`src/rtl/mem_arb_pkg.sv`:
```
`default_nettype none
// ============================================================================
//  Module   : mem_arb_pkg
//  Purpose  : Shared types and the port-priority helper for mem_arbiter.
//  Revision : 1.0  initial release
// ============================================================================
package mem_arb_pkg;

    typedef enum logic [1:0] {
        ARB_IDLE    = 2'd0,
        ARB_SERVE_I = 2'd1,
        ARB_SERVE_D = 2'd2
    } arb_state_t;

    typedef enum logic {
        PORT_I = 1'b0,
        PORT_D = 1'b1
    } arb_port_t;

    // Data wins by default; instruction wins a contested cycle once the data
    // streak has saturated, and wins trivially when it is the only requester.
    function automatic arb_port_t pick_port(
        input logic eligible_i,
        input logic eligible_d,
        input logic streak_full
    );
        arb_port_t w_port;
        if (eligible_i && eligible_d && streak_full) begin
            w_port = PORT_I;
        end else if (eligible_d) begin
            w_port = PORT_D;
        end else begin
            w_port = PORT_I;
        end
        return w_port;
    endfunction

endpackage
`default_nettype wire

```
`src/rtl/mem_arbiter.sv`:
```
`default_nettype none
// ============================================================================
//  Module   : mem_arbiter
//  Purpose  : Shares one single-ported memory between the instruction-fetch
//             and data ports of the core. Data has priority; a saturating
//             streak counter bounds how long instruction fetch can starve.
//             All outputs are registered.
//  Revision : 1.0  initial release
// ============================================================================
module mem_arbiter
    import mem_arb_pkg::*;
#(
    parameter int ADDR_W       = 32,
    parameter int DATA_W       = 32,
    parameter int D_STREAK_MAX = 4
) (
    input  logic              clk,
    input  logic              reset,
    // instruction port
    input  logic              i_req,
    input  logic [ADDR_W-1:0] i_addr,
    output logic              i_ack,
    output logic [DATA_W-1:0] i_rdata,
    // data port
    input  logic              d_req,
    input  logic              d_we,
    input  logic [ADDR_W-1:0] d_addr,
    input  logic [DATA_W-1:0] d_wdata,
    output logic              d_ack,
    output logic [DATA_W-1:0] d_rdata,
    // memory side
    output logic              mem_req,
    output logic              mem_we,
    output logic [ADDR_W-1:0] mem_addr,
    output logic [DATA_W-1:0] mem_wdata,
    input  logic [DATA_W-1:0] mem_rdata,
    input  logic              mem_ready
);

    localparam int                    c_STREAK_W   = $clog2(D_STREAK_MAX + 1);
    localparam logic [c_STREAK_W-1:0] c_STREAK_MAX = c_STREAK_W'(D_STREAK_MAX);

    arb_state_t            r_state;
    arb_state_t            w_next_state;
    arb_port_t             w_pick;
    logic                  w_elig_i;
    logic                  w_elig_d;
    logic                  w_grant;
    logic                  w_grant_i;
    logic                  w_grant_d;
    logic                  w_done_i;
    logic                  w_done_d;
    logic                  w_streak_full;

    logic [c_STREAK_W-1:0] r_streak;
    logic                  r_i_ack;
    logic                  r_d_ack;
    logic [DATA_W-1:0]     r_i_rdata;
    logic [DATA_W-1:0]     r_d_rdata;
    logic                  r_mem_req;
    logic                  r_mem_we;
    logic [ADDR_W-1:0]     r_mem_addr;
    logic [DATA_W-1:0]     r_mem_wdata;

    assign w_streak_full = (r_streak == c_STREAK_MAX);

    // State register.
    always_ff @(posedge clk) begin
        if (reset) begin
            r_state <= ARB_IDLE;
        end else begin
            r_state <= w_next_state;
        end
    end

    // Next-state: arbitrate in IDLE (a port in its ack cycle is not eligible),
    // return to IDLE when the memory completes.
    always_comb begin
        w_elig_i     = i_req && !r_i_ack;
        w_elig_d     = d_req && !r_d_ack;
        w_grant      = 1'b0;
        w_pick       = PORT_I;
        w_next_state = r_state;
        case (r_state)
            ARB_IDLE: begin
                if (w_elig_i || w_elig_d) begin
                    w_grant      = 1'b1;
                    w_pick       = pick_port(w_elig_i, w_elig_d, w_streak_full);
                    w_next_state = (w_pick == PORT_D) ? ARB_SERVE_D : ARB_SERVE_I;
                end
            end
            ARB_SERVE_I, ARB_SERVE_D: begin
                if (mem_ready) begin
                    w_next_state = ARB_IDLE;
                end
            end
            default: w_next_state = ARB_IDLE;
        endcase
    end

    // Output decode: which port is granted this cycle, which access completes.
    always_comb begin
        w_grant_i = w_grant && (w_pick == PORT_I);
        w_grant_d = w_grant && (w_pick == PORT_D);
        w_done_i  = (r_state == ARB_SERVE_I) && mem_ready;
        w_done_d  = (r_state == ARB_SERVE_D) && mem_ready;
    end

    // Memory-side request registers and port ack/read-data registers.
    always_ff @(posedge clk) begin
        if (reset) begin
            r_i_ack     <= 1'b0;
            r_d_ack     <= 1'b0;
            r_i_rdata   <= '0;
            r_d_rdata   <= '0;
            r_mem_req   <= 1'b0;
            r_mem_we    <= 1'b0;
            r_mem_addr  <= '0;
            r_mem_wdata <= '0;
        end else begin
            r_i_ack <= w_done_i;
            r_d_ack <= w_done_d;
            if (w_done_i) begin
                r_i_rdata <= mem_rdata;
            end
            // Write completions leave the last read value in place.
            if (w_done_d && !r_mem_we) begin
                r_d_rdata <= mem_rdata;
            end
            if (w_done_i || w_done_d) begin
                r_mem_req <= 1'b0;
            end
            if (w_grant_d) begin
                r_mem_req   <= 1'b1;
                r_mem_we    <= d_we;
                r_mem_addr  <= d_addr;
                r_mem_wdata <= d_wdata;
            end else if (w_grant_i) begin
                r_mem_req   <= 1'b1;
                r_mem_we    <= 1'b0;
                r_mem_addr  <= i_addr;
                r_mem_wdata <= '0;
            end
        end
    end

    // Streak of data grants taken while instruction fetch was waiting.
    always_ff @(posedge clk) begin
        if (reset) begin
            r_streak <= '0;
        end else if (w_grant_i) begin
            r_streak <= '0;
        end else if (w_grant_d) begin
            if (!i_req) begin
                r_streak <= '0;
            end else if (!w_streak_full) begin
                r_streak <= r_streak + 1'b1;
            end
        end
    end

    assign i_ack     = r_i_ack;
    assign i_rdata   = r_i_rdata;
    assign d_ack     = r_d_ack;
    assign d_rdata   = r_d_rdata;
    assign mem_req   = r_mem_req;
    assign mem_we    = r_mem_we;
    assign mem_addr  = r_mem_addr;
    assign mem_wdata = r_mem_wdata;

endmodule
`default_nettype wire

```
`config.mk`:
```
export PLATFORM = asap7
export DESIGN_NAME = mem_arbiter
export DESIGN_NICKNAME = d
export VERILOG_FILES = /design/src/rtl/mem_arb_pkg.sv /design/src/rtl/mem_arbiter.sv
export SDC_FILE = /design/constraint.sdc
export NUM_CORES = 1
export LEC_CHECK = 0
export BUFFER_PORTS_ARGS = -buffer_cell BUFx4_ASAP7_75t_R
export CAP_MARGIN = 20
export CORE_MARGIN = 1
export CORE_UTILIZATION = 40
export CORNER = BC
export CTS_BUF_LIST = BUFx2_ASAP7_75t_R BUFx4_ASAP7_75t_R BUFx8_ASAP7_75t_R
export CTS_CLUSTER_DIAMETER = 30
export DETAILED_ROUTE_END_ITERATION = 6
export PLACE_DENSITY = 0.76
export SLEW_MARGIN = 20
export SYNTH_ARGS = -nofsm -noshare
export SYNTH_HDL_FRONTEND = slang
export SYNTH_SLANG_ARGS = --single-unit
```
`constraint.sdc`:
```
# times in ps, capacitances in fF
create_clock -name clk -period 190 [get_ports clk]
set_input_delay 9.5 -clock clk [delete_from_list [all_inputs] [get_ports clk]]
set_output_delay 9.5 -clock clk [all_outputs]
set_load 2 [all_outputs]
```
**Yosys cells after proc, flatten, opt, wreduce, memory -nomap -nowiden**

Index checks and enable logic that the tools add are counted.

- Register bits after elaboration: 137
- Logic and storage cells: 62
- Memories: 0
- Memory bits (read-only): 0
- Bits in latches: 0
- RAM bits: 0

- Add/sub/neg operators: 1
- Reduce and logical (&&, ||, !) cells: 21
- Shift operators: 0
- Div/mod/pow operators: 0
- Magnitude comparators: 0
- Multiply operators: 0
- Mux-type cells: 23
- Bitwise logic cells: 1
- Equal/unequal tests: 6

Operators with widths:

| kind | count |
|---|---|
| 2-to-1 mux 32 bit | 4 |
| 2-to-1 mux 1 bit | 13 |
| logical AND 1 bit | 9 |
| 2-to-1 mux 2 bit | 3 |
| 2-to-1 mux 3 bit | 2 |
| inequality test 2 bit (second input constant) | 3 |
| one-hot mux 2 bit (2 select lines) | 1 |
| AND reduction 2 bit | 2 |
| OR reduction 2 bit | 2 |
| adder 3 x 1 -> 3 bit (second input constant) | 1 |
| equality test 3 bit (second input constant) | 1 |
| logical NOT 1 bit | 3 |
| nonzero test 3 bit | 1 |
| equality test 2 x 1 -> 1 bit (second input constant) | 1 |
| equality test 2 bit (second input constant) | 1 |
| logical NOT 2 bit | 1 |
| logical OR 1 bit | 2 |
| nonzero test 2 bit | 1 |
| inverter 1 bit | 1 |

**Logic depth before layout (Yosys ltp)**

Gate-level depths: netlist of the first run.

- Word-level depth: 13
- Gate-level depth with buffers: 7
- Mapped depth without buffers: 4

**Worst setup path after synthesis of the first run**

No wires, ideal clock.

- Kind: register -> register
- Start point: register r_state[1]
- End point: register r_i_rdata[10], in the netlist i_rdata[10]
- Buffers on the path: 2
- Library setup time: 15.2 ps
- Stages on the path, launching flop included: 7
- Path slack: 14.0 ps
- Arrival: 160.8 ps
- Path through: DFFHQNx1 INVx1 OR3x1 BUFx3 BUFx4f NAND2x1 OA211x2

- Longest elaborated chain between the ends: 2

Ends and longest elaborated chain:

| what | RTL line | text |
|---|---|---|
| start: declaration | mem_arbiter.sv:43 | `arb_state_t r_state;` |
| start signal: assignment | mem_arbiter.sv:72 | `r_state <= w_next_state;` |
| equality test 2 x 1 -> 1 bit | mem_arbiter.sv:105 | `w_done_i = (r_state == ARB_SERVE_I) && mem_ready;` |
| logical AND 1 bit | mem_arbiter.sv:105 |  |
| end signal: assignment | mem_arbiter.sv:124 | `r_i_rdata <= mem_rdata;` |
| end: declaration | mem_arbiter.sv:58 | `logic [DATA_W-1:0] r_i_rdata;` |

No other way between the ends.
A chain may end at the register's enable or synchronous reset.

**Worst setup path in the final report of the first run**

- Start point: register r_state[1]
- End point: register r_i_rdata[7], in the netlist i_rdata[7]

Same word-level chain as after synthesis.

==> flow_summary_export.csv, run 1 <==
group,metric,value,unit
run_status,status,"finished clean",
yosys,synth_simple_gate_area_share,0.173,
power,p_switching,817,uW
critical_path,cp_data_arrival_time,238,ps
yosys,synthDistinctLibCells,27,
sta,whs,3.13,ps
critical_path,reg2reg_slack,0.3,ps
power,p_seq_frac,0.417,
route,vias,8280,
finish,nets,1313,
floorplan,io_pins,266,
power,switching_share,0.269,
sta,final-max-slew-violation-count,0,
route,drt_iter0_markers,202,
clock_network,clock_latency,57,ps
flow_run,maxCapViolations,0,
yosys,seq_area_frac_synth,0.465,
power,p_int,2220,uW
route,finalWirelength,2460,um
yosys,syn_area,85.9,sq um
floorplan,die_w,16.7,um
floorplan,initial_core_util,0.412,
hold_path,min_path_type,"in -> reg",
place,place.port_buffers,265,
critical_path,end_kind,"flip-flop",
clock_network,cts_buffer_depth,2,
clock_network,root_buffer,"BUFx4",
yosys,ys.flop_type,"DFFHQNx1",
sta,max_freq,5270,MHz
global_routing,grt_start_max_net_pins,44,
yosys,synth_nets,806,
yosys,avgSynthCellArea,0.128,sq um
sta,post-route-min-period,190,ps
finish,stdcell_count,1297,
yosys,synthCells,672,
global_routing,grt_use_total,0.104,
route,drc,0,
critical_path,startpoint,"r_state[1]$_SDFFE_PP0P_",
sta,skew,3.36,ps
clock_network,numCtsBuffers,17,
yosys,yosysTopAreaCell,"DFFHQNx1",
clock_network,clkSlewWorstSetupHoldPaths,14,ps
clock_network,cts.sinks,137,
power,ir_worst_vdd,7.62,mV
sta,relSlewSlack,0.767,
critical_path,reg2reg_depth,6,
floorplan,rows,53,
clock_network,htreeDepth,4,
place,gp_congestion,0.543,
yosys,synth_top_area_share,0.465,
sta,final_hold_viol_count,0,
yosys,yosysWarnings,1,
global_routing,grt_pass1_wl,3790,um
yosys,synth.top_cells.by_count,"INVx1, DFFHQNx1, OA211x2, NAND2x1, AO32x1",
floorplan,die_height,16.7,um
yosys,synth_xor_area_frac,0.00187,
power,combinationalPowerShare,0.270,
power,power.leakage,0.0895,uW
yosys,synth-compound-area-share,0.229,
place,hpwl,1560,um
yosys,async_flop_share,0,
critical_path,worstSetupPathType,"reg -> reg",
sta,period_share,0.998,
place,dp_cells,1014,
power,power_density,22200,nW/um^2
yosys,synth_fa_ha_area_frac,0,
global_routing,first_global_vias,7790,
clock_network,cts_tree,"built",
finish,fillers,959,
yosys,synth.most_common_cell,"INVx1",
global_routing,grt_remaining_overflow,0,
critical_path,r2r-end,"i_rdata[7]$_SDFFE_PP0P_",
yosys,synth_area_leaders,"DFFHQNx1, OA211x2, INVx1, AO32x1, NAND2x1",
sta,rsz0062_at_grt,"false",
critical_path,critPathLaunchType,"flip-flop",
hold_path,holdCritStartpoint,"d_addr[23]",
sta,final.setup.tns,0,ps
route,ant_nets,0,
route,routed_via_density,6.38,
yosys,synth_seq_cells,137,
power,pwr-share-clk,0.313,
critical_path,required,238,ps
critical_path,critPathCapture,"i_rdata[7]$_SDFFE_PP0P_",
sta,final-setup-viol-count,0,
yosys,synth_comb_area_leader,"compound AO/OA/AOI/OAI gates",
finish,drive_above_1_share,0.603,
sta,max_slew.worst_pin.slew,74.5,ps
floorplan,coreArea,209,sq um
floorplan,die-area,277,sq um
critical_path,r2r-start,"r_state[1]$_SDFFE_PP0P_",
finish,syn_to_final_growth,59.4,%
route,wire_per_inst,1.89,um
route,dr.pass1.iters,4,
finish,num_antenna_cells,0,
critical_path,crit_path_max_fanout,27,
[layer usage]
layer	global-route usage	part of all wire	wire, um	vias to the layer above
M7	0	0	0	-
M6	0	0	0	0
M5	0.0489	0.068	167	2
M4	0.0475	0.12	289	179
M3	0.199	0.47	1150	615
M2	0.218	0.34	844	4215
M1	-	-	-	3269
[layout make-up]
type | count | area [sq um] | area share
repair buffers | 543 | 48.5 | 0.355
flip-flops and latches | 137 | 40.0 | 0.292
multi-input cells | 340 | 34.8 | 0.254
inverters | 140 | 6.15 | 0.0450
clock buffers | 21 | 3.50 | 0.0256
well taps | 106 | 3.09 | 0.0226
clock inverters | 10 | 0.846 | 0.00618
[flip-flops by register name, indices dropped and copies added (netlist names)]
signal	cells
r_streak	3
i_rdata	32
mem_wdata	32
d_rdata	32
r_state	2
mem_we	1
mem_req	1
i_ack	1
d_ack	1
mem_addr	32
[cell usage in the layout (no fill, tap or decap), types with 17 or more instances in the layout]
cell type / count
NAND2x1: 66
OR3x1: 19
AND2x2: 34
AO21x1: 22
BUFx4: 266
OA211x2: 81
AO32x1: 51
DFFHQNx1: 136
INVx1: 138
AOI21x1: 17
BUFx2: 250
BUFx8: 19
[timing repair]
item / in CTS / in global routing
setup endpoints to repair: 0 / 9
hold buffers: 211 / 38
gates resized for setup: 0 / 2
hold endpoints to repair: 136 / 48
setup buffers: 0 / 2
[power groups by stage]
stage,clock network (uW),registers [uW],logic (uW)
floorplan,0,1300,409
global placement,0,1300,674
detailed placement,0,1300,676
CTS,960,1270,787
global route,991,1270,853
finish,949,1270,820
[worst min path at each step]
stage,to,slack [ps],cells past startpoint
after floorplan,d_ack$_SDFF_PP0_,10,1
after global placement,d_ack$_SDFF_PP0_,31,2
after detailed placement,d_ack$_SDFF_PP0_,31,2
after CTS,mem_addr[12]$_SDFFE_PP0P_,-10,3
after global routing,i_rdata[0]$_SDFFE_PP0P_,0.04,4
final,mem_addr[23]$_SDFFE_PP0P_,3,4
[stage by stage]
| stage | total power, uW | utilization | setup WS [ps] | instance area (sq um) |
|---|---|---|---|---|
| 2_1_floorplan | 1700 | - | 14.0 | 85.9 |
| 3_3_place_gp | 1970 | 0.546 | 8.65 | 114 |
| 3_5_place_dp | 1980 | 0.546 | 8.46 | 114 |
| 4_1_cts | 3010 | 0.641 | 4.43 | 134 |
| 5_1_grt | 3110 | 0.656 | 0.771 | 137 |
| 6_report | 3030 | 0.656 | 0.332 | 137 |
[critical path, stage by stage (launching register included)]
cell and delay [ps]:
DFFHQNx1 47, BUFx3 19, INVx1 11, OR3x2 31, BUFx6f 20, NAND2x1 15
OA211x2 21
[logic make-up after synthesis]
logic type             after synthesis
AO/OA/AOI/OAI                      174
XOR/XNOR                             1
buffers and inverters              196
flip-flops                         137
AND/OR/NAND/NOR                    164
No activity file was read; power rests on OpenSTA's default activity.
==> run 2, diff against run 1 <==
CORE_UTILIZATION = 30   (was 40)
PLACE_DENSITY = 0.63   (was 0.76)
==> run 2 against run 1 <==
- sequential power about the same
- maximum frequency up 0.78%
- sequential share of layout area down 1.3 points
- hold slack worse by 0.91 ps
- die area up 29%
- non-clock buffer count up 49
- global-route usage down 2.2 points
- clock skew down 0.20 ps
- clock power up 7%
- largest cell class unchanged
==> flow_summary_export.csv, run 2 (synthesized netlist as in run 1, its figures left out) <==
group,metric,value,unit
run_status,status,"finished clean",
global_routing,grt_remaining_overflow,0,
floorplan,die-area,358,sq um
sta,skew,3.16,ps
place,gp_congestion,0.545,
sta,max_freq,5310,MHz
power,p_total,3130,uW
critical_path,crit_path_max_fanout,16,
floorplan,die_height,18.9,um
route,drc,0,
critical_path,required,245,ps
clock_network,cts.sinks,137,
finish,nets,1361,
finish,layout.cells.most_common_list,"BUFx2, BUFx4, INVx1",
finish,syn_to_final_growth,66.8,%
critical_path,critPathCapture,"i_rdata[29]$_SDFFE_PP0P_",
critical_path,reg2reg_depth,5,
finish,drive_above_1_share,0.623,
finish,final_common_cell,"BUFx2",
hold_path,min_path_type,"in -> reg",
critical_path,cp_data_arrival_time,244,ps
route,drt_iter0_markers,138,
clock_network,htreeDepth,4,
sta,final_hold_viol_count,0,
critical_path,r2r-start,"r_state[0]$_SDFFE_PP0P_",
global_routing,grt_pass1_wl,3820,um
sta,post-route-min-period,188,ps
global_routing,first_global_vias,7815,
finish,stdcell_area,143,sq um
sta,rsz0062_at_grt,"true",
clock_network,numCtsBuffers,17,
critical_path,critPathLaunchType,"flip-flop",
critical_path,reg2reg_slack,2,ps
route,ant_nets,0,
global_routing,grt_start_max_net_pins,35,
power,power_density,21800,nW/um^2
floorplan,io_pins,266,
sta,relSlewSlack,0.793,
place,place.port_buffers,265,
critical_path,r2r-end,"i_rdata[29]$_SDFFE_PP0P_",
critical_path,worstSetupPathType,"reg -> reg",
global_routing,grt_use_total,0.0820,
clock_network,clkSlewWorstSetupHoldPaths,15,ps
floorplan,coreArea,282,sq um
critical_path,end_kind,"flip-flop",
sta,final-setup-viol-count,0,
place,hpwl,1650,um
sta,final.setup.tns,0,ps
flow_run,maxCapViolations,0,
floorplan,die_w,18.9,um
floorplan,rows,62,
route,dr.pass1.iters,4,
route,wire_per_inst,1.89,um
clock_network,root_buffer,"BUFx4",
clock_network,clock_latency,57,ps
power,power.leakage,0.0942,uW
hold_path,holdCritStartpoint,"d_addr[3]",
route,vias,8414,
sta,period_share,0.991,
floorplan,initial_core_util,0.304,
sta,whs,2.23,ps
route,finalWirelength,2570,um
sta,max_slew.worst_pin.slew,66.3,ps
place,place_area,115,sq um
route,routed_via_density,6.17,
power,ir_worst_vdd,5.52,mV
clock_network,cts_tree,"built",
clock_network,cts_buffer_depth,2,
finish,num_antenna_cells,0,
critical_path,startpoint,"r_state[0]$_SDFFE_PP0P_",
sta,final-max-slew-violation-count,0,
-- run 2: cell types whose count changed in the layout (fill, tap and decap cells not counted), moves of 3 or more --
cell	delta
BUFx2	+34
BUFx3	+9
CKINVDCx5p33	+4
BUFx4f	+3
NAND2x1	-3
NAND2x2	+3
-- run 2: stage by stage --
step	utilization	worst slack, ps	cells
2_1_floorplan	-	14.0	672
3_3_place_gp	0.406	8.95	1032
3_5_place_dp	0.406	7.85	1032
4_1_cts	0.483	2.46	1280
5_1_grt	0.508	-1.79	1364
6_report	0.508	1.80	1364
-- run 2: how the worst min path moves through the flow --
| stage | endpoint | slack (ps) | depth (start not counted) |
|---|---|---|---|
| after floorplan | d_ack$_SDFF_PP0_ | 10 | 1 |
| after CTS | mem_addr[17]$_SDFFE_PP0P_ | -18 | 3 |
| after global placement | d_ack$_SDFF_PP0_ | 31 | 2 |
| final | mem_addr[3]$_SDFFE_PP0P_ | 2 | 4 |
| after global routing | mem_addr[30]$_SDFFE_PP0P_ | 0.03 | 4 |
| after detailed placement | d_ack$_SDFF_PP0_ | 31 | 2 |
-- run 2: area by class of cell --
class | instances | area (sq um)
Fill cell | 1365 | 139
Timing Repair Buffer | 592 | 52.7
Sequential cell | 137 | 40.0
Multi-Input combinational cell | 339 | 34.9
Inverter | 140 | 6.18
Tap cell | 124 | 3.62
Clock buffer | 18 | 3.08
Clock inverter | 14 | 2.83
-- run 2: routing by layer --
layer | global-route usage | wire [um]
M2 | 0.173 | 964
M3 | 0.155 | 1210
M4 | 0.0362 | 232
M5 | 0.0405 | 171
M6 | 0 | 0
M7 | 0 | 0
-- run 2: power breakdown --
part           total [uW]  internal [uW]  switching [uW]
combinational         842            515             327
sequential           1260           1220            48.5
clock                1020            483             538
total                3130           2210             913
-- run 2: worst max-delay path, cell delays in order, from the launching register on --
cell and delay, ps:
DFFHQNx2 50, BUFx3 20, OR3x2 41, BUFx4f 30
OA211x2 26, BUFx2 14
-- run 2: what timing repair did --
action,in CTS,in global routing
endpoints found under the setup margin,0,27
resized for setup,0,18
hold buffers,216,69
setup buffers,0,12
hold endpoints to repair,137,39
